===== config.mk =====
export PLATFORM = asap7
export DESIGN_NAME = mem_arbiter
export DESIGN_NICKNAME = d
export VERILOG_FILES = /design/src/rtl/mem_arbiter_pkg.sv /design/src/rtl/mem_arb_timer.sv /design/src/rtl/mem_arbiter.sv
export SDC_FILE = /design/constraint.sdc
export NUM_CORES = 1
export LEC_CHECK = 0
export ABC_AREA = 1
export BUFFER_PORTS_ARGS = -buffer_cell BUFx2_ASAP7_75t_R
export CAP_MARGIN = 10
export CORE_ASPECT_RATIO = 1.5
export CORE_MARGIN = 3
export CORE_UTILIZATION = 25
export CORNER = BC
export DETAILED_ROUTE_END_ITERATION = 8
export PLACE_DENSITY = 0.52
export SETUP_SLACK_MARGIN = 50.0
export SLEW_MARGIN = 20
export SYNTH_ARGS = -nofsm -noshare
export SYNTH_HDL_FRONTEND = slang
export SYNTH_HIERARCHICAL = 1
export SYNTH_MINIMUM_KEEP_SIZE = 0
export SYNTH_SLANG_ARGS = --single-unit

===== constraint.sdc =====
# times in ps, capacitances in fF
create_clock -name clk -period 167 [get_ports clk]
set_clock_uncertainty 20 [all_clocks]
set_input_delay 16.7 -clock clk [delete_from_list [all_inputs] [get_ports clk]]
set_output_delay 16.7 -clock clk [all_outputs]
set_load 5 [all_outputs]

===== src/rtl/mem_arbiter_pkg.sv =====
// mem_arbiter_pkg: shared constants for the fetch/data memory arbiter.
//   state_e          - arbiter FSM state encoding
//   grant_e          - encoding of the last requester served
//   MEM_ARB_TIMEOUT  - WAIT cycles before a stuck transaction is abandoned
//                      (used only when MEM_ARB_TIMEOUT_EN is defined)
//   TIMER_W          - width of the timeout counter
package mem_arbiter_pkg;

   typedef enum logic [1:0] {
      StIdle  = 2'd0,
      StWaitF = 2'd1,
      StWaitD = 2'd2,
      StResp  = 2'd3
   } state_e;

   typedef enum logic {
      GrantFetch = 1'b0,
      GrantData  = 1'b1
   } grant_e;

   localparam int unsigned MEM_ARB_TIMEOUT = 64;
   localparam int unsigned TIMER_W         = $clog2(MEM_ARB_TIMEOUT + 1);

endpackage


===== src/rtl/mem_arb_timer.sv =====
// mem_arb_timer: counts cycles spent waiting on memory and flags expiry.
// Compiled only when MEM_ARB_TIMEOUT_EN is defined.
//   clk, rst  - clock, asynchronous active-high reset
//   clear     - return the count to zero
//   enable    - count this cycle
//   expired   - high during the MEM_ARB_TIMEOUT-th enabled cycle
`ifdef MEM_ARB_TIMEOUT_EN
module mem_arb_timer
   import mem_arbiter_pkg::*;
(
   input  logic clk,
   input  logic rst,
   input  logic clear,
   input  logic enable,
   output logic expired
);

   logic [TIMER_W-1:0] cnt_q;

   assign expired = enable & (cnt_q == TIMER_W'(MEM_ARB_TIMEOUT - 1));

   always_ff @(posedge clk or posedge rst) begin
      if (rst) begin
         cnt_q <= '0;
      end else if (clear) begin
         cnt_q <= '0;
      end else if (enable && !expired) begin
         cnt_q <= cnt_q + 1'b1;
      end
   end

endmodule
`endif


===== src/rtl/mem_arbiter.sv =====
// mem_arbiter: shares one memory port between an instruction-fetch requester
// and a load/store requester, one transaction outstanding at a time.
//   clk, rst                      - clock, asynchronous active-high reset
//   fetch_req/addr                - instruction read request (level)
//   fetch_valid/rdata/stall       - fetch response strobe, data, PC hold
//   data_rd/wr/addr/wdata         - load/store request (level)
//   data_valid/rdata/stall        - data response strobe, load data, hold
//   mem_req/wr/addr/wdata         - memory issue strobe and command
//   mem_rdata, mem_done           - memory read data and completion strobe
//   halt                          - block new fetch grants
//   err                           - sticky protocol error
// Optional: MEM_ARB_TIMEOUT_EN abandons a transaction after MEM_ARB_TIMEOUT
// WAIT cycles, flags err and returns zero read data.
module mem_arbiter
   import mem_arbiter_pkg::*;
(
   input  logic        clk,
   input  logic        rst,
   input  logic        fetch_req,
   input  logic [15:0] fetch_addr,
   output logic        fetch_valid,
   output logic [15:0] fetch_rdata,
   output logic        fetch_stall,
   input  logic        data_rd,
   input  logic        data_wr,
   input  logic [15:0] data_addr,
   input  logic [15:0] data_wdata,
   output logic        data_valid,
   output logic [15:0] data_rdata,
   output logic        data_stall,
   output logic        mem_req,
   output logic        mem_wr,
   output logic [15:0] mem_addr,
   output logic [15:0] mem_wdata,
   input  logic [15:0] mem_rdata,
   input  logic        mem_done,
   input  logic        halt,
   output logic        err
);

   state_e      state_q;
   grant_e      last_grant_q;
   logic [15:0] addr_q, wdata_q;
   logic        wr_q;
   logic        fetch_valid_q, data_valid_q, mem_req_q, err_q;
   logic [15:0] fetch_rdata_q, data_rdata_q;

   logic data_pend, fetch_pend, pick_data, timeout;

   assign data_pend  = data_rd | data_wr;
   assign fetch_pend = fetch_req & ~halt;
   // Data wins unless fetch is also eligible and data was the last one served.
   assign pick_data  = data_pend & (~fetch_pend | (last_grant_q == GrantFetch));

`ifdef MEM_ARB_TIMEOUT_EN
   logic waiting;
   assign waiting = (state_q == StWaitF) || (state_q == StWaitD);

   mem_arb_timer u_timer (
      .clk     (clk),
      .rst     (rst),
      .clear   (~waiting),
      .enable  (waiting),
      .expired (timeout)
   );
`else
   assign timeout = 1'b0;
`endif

   always_ff @(posedge clk or posedge rst) begin
      if (rst) begin
         state_q       <= StIdle;
         last_grant_q  <= GrantFetch;
         addr_q        <= '0;
         wdata_q       <= '0;
         wr_q          <= 1'b0;
         fetch_valid_q <= 1'b0;
         data_valid_q  <= 1'b0;
         mem_req_q     <= 1'b0;
         err_q         <= 1'b0;
         fetch_rdata_q <= '0;
         data_rdata_q  <= '0;
      end else begin
         fetch_valid_q <= 1'b0;
         data_valid_q  <= 1'b0;
         mem_req_q     <= 1'b0;
         case (state_q)
            StIdle: begin
               if (mem_done || (data_rd && data_wr)) err_q <= 1'b1;
               if (pick_data) begin
                  addr_q       <= data_addr;
                  wdata_q      <= data_wdata;
                  wr_q         <= data_wr;  // rd+wr together proceeds as a write
                  mem_req_q    <= 1'b1;
                  last_grant_q <= GrantData;
                  state_q      <= StWaitD;
               end else if (fetch_pend) begin
                  addr_q       <= fetch_addr;
                  wdata_q      <= '0;
                  wr_q         <= 1'b0;
                  mem_req_q    <= 1'b1;
                  last_grant_q <= GrantFetch;
                  state_q      <= StWaitF;
               end
            end
            StWaitF, StWaitD: begin
               if (mem_done) begin
                  if (state_q == StWaitF) begin
                     fetch_valid_q <= 1'b1;
                     fetch_rdata_q <= mem_rdata;
                  end else begin
                     data_valid_q <= 1'b1;
                     if (!wr_q) data_rdata_q <= mem_rdata;
                  end
                  state_q <= StResp;
               end else if (timeout) begin
                  err_q <= 1'b1;
                  if (state_q == StWaitF) begin
                     fetch_valid_q <= 1'b1;
                     fetch_rdata_q <= '0;
                  end else begin
                     data_valid_q <= 1'b1;
                     data_rdata_q <= '0;
                  end
                  state_q <= StResp;
               end
            end
            StResp: begin
               if (mem_done) err_q <= 1'b1;
               state_q <= StIdle;
            end
            default: state_q <= StIdle;
         endcase
      end
   end

   assign fetch_valid = fetch_valid_q;
   assign fetch_rdata = fetch_rdata_q;
   assign data_valid  = data_valid_q;
   assign data_rdata  = data_rdata_q;
   assign mem_req     = mem_req_q;
   assign mem_wr      = wr_q;
   assign mem_addr    = addr_q;
   assign mem_wdata   = wdata_q;
   assign err         = err_q;

   assign fetch_stall = fetch_req & ~fetch_valid_q;
   assign data_stall  = data_pend & ~data_valid_q;

endmodule


===== asap7_excerpts/config.mk =====
# Excerpt of asap7/config.mk
# A value set with ?= is a default, which the design's own settings replace.
export DONT_USE_CELLS          = *x1p*_ASAP7* *xp*_ASAP7*
export DONT_USE_CELLS          += SDF* ICG*
export IO_PLACER_H             ?= M4
export IO_PLACER_V             ?= M5
export MIN_ROUTING_LAYER       ?= M2
export MIN_CLK_ROUTING_LAYER   ?= M4
export MAX_ROUTING_LAYER       ?= M7

===== asap7_excerpts/tech.lef =====
# Excerpt of asap7/lef/asap7_tech_1x_201209.lef
LAYER M1
  TYPE ROUTING ;
  DIRECTION VERTICAL ;
  PITCH 0.036 ;
  WIDTH 0.018 ;
END M1
LAYER M2
  TYPE ROUTING ;
  DIRECTION HORIZONTAL ;
  WIDTH 0.018 ;
  PITCH 0.045 0.036 ;
END M2
LAYER M3
  TYPE ROUTING ;
  DIRECTION VERTICAL ;
  PITCH 0.036 ;
  WIDTH 0.018 ;
END M3
LAYER M4
  TYPE ROUTING ;
  DIRECTION HORIZONTAL ;
  PITCH 0.048 ;
  WIDTH 0.024 ;
END M4
LAYER M5
  TYPE ROUTING ;
  DIRECTION VERTICAL ;
  PITCH 0.048 ;
  WIDTH 0.024 ;
END M5
LAYER M6
  TYPE ROUTING ;
  DIRECTION HORIZONTAL ;
  PITCH 0.064 ;
  WIDTH 0.032 ;
END M6
LAYER M7
  TYPE ROUTING ;
  DIRECTION VERTICAL ;
  PITCH 0.064 ;
  WIDTH 0.032 ;
  TYPE ROUTING ;
  DIRECTION VERTICAL ;
END M7
# Excerpt of asap7/lef/asap7sc7p5t_28_R_1x_220121a.lef
SITE asap7sc7p5t
  CLASS CORE ;
  SIZE 0.054 BY 0.270 ;
END asap7sc7p5t

===== asap7_excerpts/setRC.tcl =====
# Excerpt of asap7/setRC.tcl
# kohm/um and fF/um, for estimates until the routed wires are extracted.
set_layer_rc -layer M2 -resistance 4.62311E-02 -capacitance 1.84542E-01
set_layer_rc -layer M3 -resistance 3.63251E-02 -capacitance 1.53955E-01
set_layer_rc -layer M4 -resistance 2.03083E-02 -capacitance 1.89434E-01
set_layer_rc -layer M5 -resistance 1.93005E-02 -capacitance 1.71593E-01
set_layer_rc -layer M6 -resistance 1.18619E-02 -capacitance 1.76146E-01
set_layer_rc -layer M7 -resistance 1.25311E-02 -capacitance 1.47030E-01
set_wire_rc -signal -resistance 3.23151E-02 -capacitance 1.73323E-01
set_wire_rc -clock -resistance 5.13971E-02 -capacitance 1.44549E-01

===== asap7_excerpts/cells.lib =====
/* An excerpt, not the whole library; the values are those that the flow read. Cells: for some kinds
   of gate, the type with the most instances after synthesis. Some cells of the worst setup path
   after layout are included. Delay tables are given for some arcs of that path, cut to the rows and
   columns near its slews and loads. Where several tables fit an arc's edges, the slowest sets its
   delay; tables that set no delay on this path are left out. Further tables are examples, with
   their first few index points only. Units and nominal conditions, the same in each file, are given
   once. Everything else is left out. */
/* asap7/lib/NLDM/asap7sc7p5t_AO_RVT_FF_nldm_211120.lib.gz */
library (asap7sc7p5t_AO_RVT_FF_nldm_211120) {
  delay_model : table_lookup;
  capacitive_load_unit (1,ff);
  leakage_power_unit : "1pW";
  time_unit : "1ps";
  voltage_unit : "1V";
  nom_temperature : 0;
  nom_voltage : 0.77;
  operating_conditions (PVT_0P77V_0C) {
    process : 1;
    temperature : 0;
    voltage : 0.77;
  }
  lu_table_template (delay_template_7x7_x1) {
    variable_1 : input_net_transition;
    variable_2 : total_output_net_capacitance;
  }
  cell (AOI21x1_ASAP7_75t_R) {
    area : 0.11664;
    pin (Y) {
      direction : output;
      function : "(!A1 * !B) + (!A2 * !B)";
      max_capacitance : 23.04;
      timing () {
        related_pin : "B";
        timing_sense : negative_unate;
        timing_type : combinational;
        when : "(A1 * !A2)";
        cell_fall (delay_template_7x7_x1) {
          index_1 ("10, 20");
          index_2 ("2.88, 5.76, 11.52");
          values ( \
            "10.7903, 15.9704, 26.0171", \
            "13.6661, 19.081, 29.1646" \
          );
        }
      }
    }
    pin (A1) {
      direction : input;
      capacitance : 1.23979;
    }
    pin (A2) {
      direction : input;
      capacitance : 1.08977;
    }
    pin (B) {
      direction : input;
      capacitance : 1.24162;
    }
  }
}
/* asap7/lib/NLDM/asap7sc7p5t_INVBUF_RVT_FF_nldm_220122.lib.gz */
library (asap7sc7p5t_INVBUF_RVT_FF_nldm_211120) {
  lu_table_template (delay_template_7x7_x1) {
    variable_1 : input_net_transition;
    variable_2 : total_output_net_capacitance;
  }
  cell (BUFx3_ASAP7_75t_R) {
    area : 0.08748;
    pin (Y) {
      direction : output;
      function : "A";
      max_capacitance : 92.16;
      timing () {
        related_pin : "A";
        timing_sense : positive_unate;
        timing_type : combinational;
        cell_rise (delay_template_7x7_x1) {
          index_1 ("10, 20, 40, 80");
          index_2 ("1.44, 2.88");
          values ( \
            "13.1278, 14.7776", \
            "15.8255, 17.495", \
            "19.397, 21.1285", \
            "24.01, 25.8579" \
          );
        }
      }
    }
    pin (A) {
      direction : input;
      capacitance : 0.693513;
    }
  }
  cell (BUFx6f_ASAP7_75t_R) {
    area : 0.1458;
    pin (Y) {
      direction : output;
      function : "A";
      max_capacitance : 184.32;
      timing () {
        related_pin : "A";
        timing_sense : positive_unate;
        timing_type : combinational;
        cell_rise (delay_template_7x7_x1) {
          index_1 ("5, 10");
          index_2 ("2.88, 5.76");
          values ( \
            "11.1796, 12.8783", \
            "12.7552, 14.4453" \
          );
        }
      }
    }
    pin (A) {
      direction : input;
      capacitance : 1.33316;
    }
  }
  cell (INVx1_ASAP7_75t_R) {
    area : 0.04374;
    leakage_power () {
      value : 32.6162;
    }
    pin (Y) {
      direction : output;
      function : "!A";
      max_capacitance : 46.08;
    }
    pin (A) {
      direction : input;
      capacitance : 0.683716;
    }
  }
  cell (INVx3_ASAP7_75t_R) {
    area : 0.0729;
    pin (Y) {
      direction : output;
      function : "!A";
      max_capacitance : 92.16;
      timing () {
        related_pin : "A";
        timing_sense : negative_unate;
        timing_type : combinational;
        cell_rise (delay_template_7x7_x1) {
          index_1 ("20, 40, 80");
          index_2 ("5.76, 11.52");
          values ( \
            "13.0249, 18.538", \
            "17.4437, 24.6843", \
            "23.4641, 32.9358" \
          );
        }
      }
    }
    pin (A) {
      direction : input;
      capacitance : 1.95945;
    }
  }
}
/* asap7/lib/NLDM/asap7sc7p5t_OA_RVT_FF_nldm_211120.lib.gz */
library (asap7sc7p5t_OA_RVT_FF_nldm_211120) {
  lu_table_template (delay_template_7x7_x1) {
    variable_1 : input_net_transition;
    variable_2 : total_output_net_capacitance;
  }
  cell (OAI21x1_ASAP7_75t_R) {
    area : 0.11664;
    leakage_power () {
      value : 91.5746;
    }
    pin (Y) {
      direction : output;
      function : "(!A1 * !A2) + (!B)";
      max_capacitance : 46.08;
      timing () {
        related_pin : "B";
        timing_sense : negative_unate;
        timing_type : combinational;
        when : "(!A1 * A2)";
        cell_rise (delay_template_7x7_x1) {
          index_1 ("5, 10");
          index_2 ("0.72, 1.44, 2.88");
          values ( \
            "4.5153, 5.54415, 7.57303", \
            "5.77036, 7.0775, 9.24196" \
          );
        }
      }
    }
    pin (A1) {
      direction : input;
      capacitance : 1.23921;
    }
    pin (A2) {
      direction : input;
      capacitance : 1.07892;
    }
    pin (B) {
      direction : input;
      capacitance : 1.37889;
    }
  }
}
/* asap7/lib/NLDM/asap7sc7p5t_SIMPLE_RVT_FF_nldm_211120.lib.gz */
library (asap7sc7p5t_SIMPLE_RVT_FF_nldm_250407) {
  lu_table_template (delay_template_7x7) {
    variable_1 : input_net_transition;
    variable_2 : total_output_net_capacitance;
  }
  cell (NAND2x1_ASAP7_75t_R) {
    area : 0.08748;
    cell_leakage_power : 73.0228;
    leakage_power () {
      value : 73.0228;
    }
    pin (Y) {
      direction : output;
      function : "(!A) + (!B)";
      max_capacitance : 46.08;
    }
    pin (A) {
      direction : input;
      capacitance : 1.07898;
    }
    pin (B) {
      direction : input;
      capacitance : 1.08055;
    }
  }
  cell (NAND2x2_ASAP7_75t_R) {
    area : 0.1458;
    pin (Y) {
      direction : output;
      function : "(!A) + (!B)";
      max_capacitance : 92.16;
      timing () {
        related_pin : "A";
        timing_sense : negative_unate;
        timing_type : combinational;
        cell_rise (delay_template_7x7) {
          index_1 ("5, 10, 20");
          index_2 ("1.44, 2.88");
          values ( \
            "7.70223, 9.71987", \
            "9.34862, 11.3785", \
            "12.2252, 14.6549" \
          );
        }
      }
    }
    pin (A) {
      direction : input;
      capacitance : 2.09909;
    }
    pin (B) {
      direction : input;
      capacitance : 2.22176;
    }
  }
  cell (NOR2x1_ASAP7_75t_R) {
    area : 0.08748;
    cell_leakage_power : 45.8729;
    leakage_power () {
      value : 45.8729;
    }
    pin (Y) {
      direction : output;
      function : "(!A * !B)";
      max_capacitance : 46.08;
    }
    pin (A) {
      direction : input;
      capacitance : 1.08944;
    }
    pin (B) {
      direction : input;
      capacitance : 1.10419;
    }
  }
}
/* asap7/lib/NLDM/asap7sc7p5t_SEQ_RVT_FF_nldm_220123.lib */
library (asap7sc7p5t_SEQ_RVT_FF_nldm_220123) {
  lu_table_template (delay_template_7x7) {
    variable_1 : input_net_transition;
    variable_2 : total_output_net_capacitance;
  }
  power_lut_template (passive_power_template_7x1) {
    variable_1 : input_transition_time;
  }
  cell (DFFASRHQNx1_ASAP7_75t_R) {
    area : 0.37908;
    leakage_power () {
      value : 190.671;
    }
    pin (QN) {
      direction : output;
      function : "IQN";
      max_capacitance : 46.08;
      timing () {
        related_pin : "CLK";
        timing_sense : non_unate;
        timing_type : rising_edge;
        cell_fall (delay_template_7x7) {
          index_1 ("5, 10, 20");
          index_2 ("1.44, 2.88, 5.76");
          values ( \
            "40.4407, 46.7566, 56.3899", \
            "41.9779, 48.2945, 57.9249", \
            "44.7739, 51.0991, 60.73" \
          );
        }
      }
    }
    pin (CLK) {
      direction : input;
      capacitance : 0.503152;
      internal_power () {
        when : "(!D * !RESETN * !SETN * !QN)";
        rise_power (passive_power_template_7x1) {
          index_1 ("5, 10, 20");
          values ( \
            "0.3345, 0.32966, 0.324972" \
          );
        }
      }
    }
    pin (D) {
      direction : input;
      capacitance : 0.623429;
    }
    pin (RESETN) {
      direction : input;
      capacitance : 0.802909;
    }
    pin (SETN) {
      direction : input;
      capacitance : 1.16446;
    }
    ff (IQN,IQNN) {
      clear : "!SETN";
      clocked_on : "CLK";
      next_state : "!D";
      preset : "!RESETN";
    }
  }
}

======== Word level (Yosys, flattened, before mapping) ========
Cells that the tools add are included.
word-level totals
  register bits after elaboration ......... 72
  logic and storage cells ................. 70
cells by class
  eq/ne operators ......................... 7
  muxes and demuxes ....................... 28
  bitwise gates (word level) .............. 14
  reduce and logical (&&, ||, !) cells .... 10
operators by type and width
  operator                                                               count
  16-bit 2-to-1 mux                                                      9
  1-bit 2-to-1 mux                                                       14
  1-bit inverter                                                         8
  2-bit 2-to-1 mux                                                       3
  2-bit != test, second input constant                                   3
  2-bit case mux with 3 select lines                                     1
  3-bit AND reduction                                                    2
  1-bit AND                                                              4
  2-bit equality test, second input constant                             2
  2-bit AND reduction                                                    2
  4-bit AND reduction                                                    1
  3-bit != test, second input constant                                   1
  2-bit by 1-bit equality test with 1-bit output, second input constant  1
  2-bit logical NOT                                                      1
  1-bit bitwise OR                                                       2
  1-bit case mux with 2 select lines                                     1
  2-bit nonzero test                                                     1
  2-bit OR reduction                                                     1
  1-bit logical AND                                                      1
  1-bit logical OR                                                       1

======== Depth between registers and ports, before layout ========
  word-level depth ........................ 7
  depth in mapped cells ................... 7
  gate-level depth less buffers ........... 6

======== Least setup slack after synthesis ========
Ideal clock, no wire load.
  path type ............................... register to register
  from .................................... register state_q[0]
  to ...................................... register wdata_q[10] (netlist: mem_wdata[10])
  setup time .............................. 15.3 ps
  arrival time ............................ 154.3 ps
  required time ........................... 131.7 ps
  setup slack ............................. -22.6 ps
  stages on the path, launching flop included .. 7
  buffers on the path ..................... 1
  cells stage by stage .................... DFFASRHQNx1 -> NAND2x1 -> AOI21x1 -> INVx2 -> BUFx2 -> NAND2x1 -> OAI21x1
between the ends
  longest elaborated chain between the ends .. 2
RTL lines
  item                                  RTL line            RTL
  from (decl)                           mem_arbiter.sv:41   state_e state_q;
  from (signal assigned)                mem_arbiter.sv:72   state_q <= StIdle;
  from (signal assigned)                mem_arbiter.sv:96   state_q <= StWaitD;
  from (signal assigned)                mem_arbiter.sv:103  state_q <= StWaitF;
  2-bit logical NOT                     mem_arbiter.sv:87   case (state_q)
  2-bit AND reduction (no source line)  -
  to (signal assigned)                  mem_arbiter.sv:92   wdata_q <= data_wdata;
  to (decl)                             mem_arbiter.sv:43   logic [15:0] addr_q, wdata_q;
No other way between the ends.
A chain may end at the register's enable or synchronous reset.

======== Worst setup path after layout ========
  from .................................... register state_q[0]
  to ...................................... register addr_q[13] (netlist: mem_addr[13])
between the ends
  longest elaborated chain between the ends .. 2
RTL lines
  item                                  RTL line           RTL
  2-bit logical NOT                     mem_arbiter.sv:87
  2-bit AND reduction (no source line)  -
  to (signal assigned)                  mem_arbiter.sv:91  addr_q <= data_addr;
  to (signal assigned)                  mem_arbiter.sv:98  addr_q <= fetch_addr;
  to (decl)                             mem_arbiter.sv:43
No other way between the ends.

======== The excerpt's cells in the synthesized netlist ========
cells by type
  cell              count  area (sq um)
  INVx1             110    4.811
  DFFASRHQNx1       72     27.294
  OAI21x1           70     8.165
  NAND2x1           54     4.724
  NOR2x1            39     3.412
  BUFx3             6      0.525
  AOI21x1           4      0.467
  NAND2x2           2      0.292
  BUFx6f            1      0.146
  other types (10)  33     2.829
  all cells         391    52.663

======== Worst setup path after layout, arc by arc ========
Loads are pin plus wire capacitance. Wire resistance can move a delay away from a plain table lookup.
start of the path
  path type ............................... register to register
  launch clock arrival .................... 48.3 ps
arcs
  cell         arc        edges         input wire delay (ps)  input slew (ps)  fanout  load (fF)  arc delay (ps)
  DFFASRHQNx1  CLK to QN  rise to fall  0.0                    18.1             3       2.47       48.6
  BUFx3        A to Y     fall to fall  0.4                    25.3             2       2.93       19.7
  NAND2x2      A to Y     fall to rise  0.3                    9.0              2       2.15       10.0
  AOI21x1      B to Y     rise to fall  0.2                    11.8             3       4.16       13.5
  INVx3        A to Y     fall to rise  0.2                    25.1             5       10.11      18.3
  BUFx3        A to Y     rise to rise  0.7                    26.8             1       1.36       16.9
  BUFx6f       A to Y     rise to rise  0.1                    6.8              1       2.27       11.3
  NAND2x2      B to Y     rise to fall  0.2                    5.6              1       1.44       5.3
  OAI21x1      B to Y     fall to rise  0.1                    6.4              1       0.74       4.9
end of the path
  arrival time ............................ 199.1 ps
  required time ........................... 181.7 ps
  setup slack ............................. -17.4 ps

==> results_dict.tcl <==
set metrics [dict create \
    critPathMaxFanout 5 \
    combPwrFrac 0.666 \
    final_cell_mix "BUFx2 (343), BUFx3 (152), INVx1 (91)" \
    clock_path_buffers 2 \
    end_kind "register" \
    drt-total-wl_um 2040 \
    crit_type "register to register" \
    fmax_ghz 5.42 \
    synth_warnings 32 \
    final_max_slew_viol_count 0 \
    fin_cells 1132 \
    finalSetupViolations 69 \
    cts_tree "done" \
    holdWs_ps 2.33 \
    post-place-cells 744 \
    grt_max_degree 73 \
    grt_pass1_wl_um 2680 \
    avgSynthCellArea_um2 0.135 \
    dieHeight_um 23.8 \
    dr.pass1.iters 3 \
    final_nets 1070 \
    via_count 5743 \
    initial_utilization 0.258 \
    clock-sinks 72 \
    fill_cells 960 \
    synth-seq-cells 72 \
    cts_max_level 3 \
    synthCells 391 \
    dieArea_um2 424 \
    root_buffer "BUFx4" \
    final_hold_viol_count 0 \
    powerDensity_nw_per_um2 48100 \
    power_leakage_nw 60.7 \
    start_kind "register" \
    viasPerCell 5.07 \
    ios 142 \
    timing.final.ws_setup_ps -17.4 \
    place_ws_ps -11.5 \
    drtIter0Drc 53 \
    hpwl_um 1230 \
    violations "negative setup slack" \
    grt_overflow_total 0 \
    worstSkewPairLatency_ps 48 \
    power_frac_clock 0.108 \
    track_usage 0.0507 \
    fp.coreArea_um2 204 \
    power.switching_mw 2.14 \
    fin_crit_sh 1.10 \
    die_w_um 17.9 \
    vdd_drop_max_uv 9850 \
    worst_pin_slew_ps 124 \
    rows 64 \
    first_global_vias 4970 \
    swShare 0.410 \
    status "finished with violations" \
    rsz0062_at_grt "true" \
    drc 0 \
    worstHoldPathType "input pin to asynchronous set/reset pin" \
    p_int_mw 3.08 \
    layout-drive-gt1-share 0.616 \
    yosys.cell_types.count 19 \
    fin_crit_ps 184 \
    wire_per_inst_um 1.80 \
    relSlewSlack 0.612 \
    synth_area_um2 52.7 \
    port_buffers 141 \
    cp_data_arrival_time_ps 199 \
    clk_pin_slew_ps 18 \
    cts_buffers 9 \
    cp_data_required_time_ps 182 \
    synth-seq-area-share 0.518 \
    syn_to_final_growth_pct 106 \
    final_common_cell "BUFx2" \
    utilization 0.531 \
    seq_power_share 0.225 \
    cap_violations 0 \
    final_antenna_net_count 0 \
    gp_congestion 0.524 \
    antenna_cells 0 \
]
-- per-stage QoR --
step	total power, mW	setup TNS (ps)	area (um^2)
final	5.22	-923	109
after global placement	3.49	-350	72.0
after detailed placement	3.50	-473	72.0
after global routing	5.41	-1288	109
after CTS	4.66	-709	92.5
after floorplan	2.87	-720	56.7
-- cell families after synthesis --
logic type	Yosys count	share of synthesized area
flops	72	0.518
other cells	1	0.000831
xor+xnor	1	0.00305
simple gates	99	0.168
buf+inv	126	0.116
compound gates	92	0.194
-- Yosys cell counts --
| master | n | share of area |
|---|---|---|
| INVx2 | 2 | 0.0022 |
| AOI21x1 | 4 | 0.0089 |
| OAI21x1 | 70 | 0.16 |
| AO21x1 | 17 | 0.028 |
| TIEHIx1 | 1 | 0.00083 |
| BUFx3 | 6 | 0.010 |
| NOR2x2 | 1 | 0.0028 |
| INVx1 | 110 | 0.091 |
| DFFASRHQNx1 | 72 | 0.52 |
| OR2x2 | 1 | 0.0017 |
| OA21x2 | 1 | 0.0019 |
| AND3x1 | 1 | 0.0017 |
| NOR2x1 | 39 | 0.065 |
| XOR2x2 | 1 | 0.0030 |
| NAND2x2 | 2 | 0.0055 |
| NAND2x1 | 54 | 0.090 |
| BUFx2 | 7 | 0.0097 |
| BUFx6f | 1 | 0.0028 |
| AND2x2 | 1 | 0.0017 |
-- per-layer routing --
layer / routed length (um) / vias to the layer above / global-route usage
M1: - / 2286 / -
M2: 668 / 3060 / 0.0936
M3: 956 / 304 / 0.0917
M4: 273 / 93 / 0.0407
M5: 138 / 0 / 0.0257
M6: 0 / 0 / 0
M7: 0 / - / 0
-- power groups by stage --
| stage | clock network, mW | logic (mW) | registers (mW) |
|---|---|---|---|
| 2_1_floorplan | 0 | 1.69 | 1.18 |
| 4_1_cts | 0.574 | 2.91 | 1.17 |
| 5_1_grt | 0.594 | 3.63 | 1.19 |
| 3_5_place_dp | 0 | 2.31 | 1.19 |
| 3_3_place_gp | 0 | 2.30 | 1.19 |
| 6_report | 0.565 | 3.48 | 1.18 |
-- cell type report --
| cell class | count | area, um^2 | area share |
|---|---|---|---|
| Inverter | 112 | 5.22 | 0.0481 |
| Clock buffer | 16 | 2.17 | 0.0200 |
| Sequential cell | 72 | 27.3 | 0.251 |
| Tie cell | 72 | 3.15 | 0.0290 |
| Multi-Input combinational cell | 192 | 21.2 | 0.195 |
| Timing Repair Buffer | 540 | 45.8 | 0.422 |
| Tap cell | 128 | 3.73 | 0.0344 |
-- critical path, stage by stage (launching register included) --
cell and delay [ps]:
DFFASRHQNx1 49, BUFx3 20, NAND2x2 10, AOI21x1 14, INVx3 18, BUFx3 17, BUFx6f 11, NAND2x2 5
OAI21x1 5
-- state kept, by name, indices dropped and copies added (netlist names), 2 cells and up --
name / flops
fetch_rdata: 16
mem_addr: 16
data_rdata: 16
mem_wdata: 16
state_q: 2
-- final timing paths --
path	start	endpoint	slack (ps)	cells after the start
max in group asynchronous	rst	mem_wdata[12]$_DFFE_PP0P_	79	6
setup reg to reg	state_q[0]$_DFFE_PP0P_	mem_addr[13]$_DFFE_PP0P_	-17	8
hold / removal	rst	mem_addr[15]$_DFFE_PP0P_	2	6
min in group clk	mem_done	state_q[1]$_DFFE_PP0P_	3	6
hold reg to reg	mem_wdata[10]$_DFFE_PP0P_	mem_wdata[10]$_DFFE_PP0P_	29	3
setup / recovery	state_q[0]$_DFFE_PP0P_	mem_addr[13]$_DFFE_PP0P_	-17	8
-- what timing repair did --
action	CTS	global route
pin swaps	2	14
gates cloned	5	4
setup endpoints to repair	143	143
hold buffers	162	109
endpoints found under the hold margin	141	35
resized for setup	112	77
setup buffers	43	49
(Power assumes the default switching activity.)
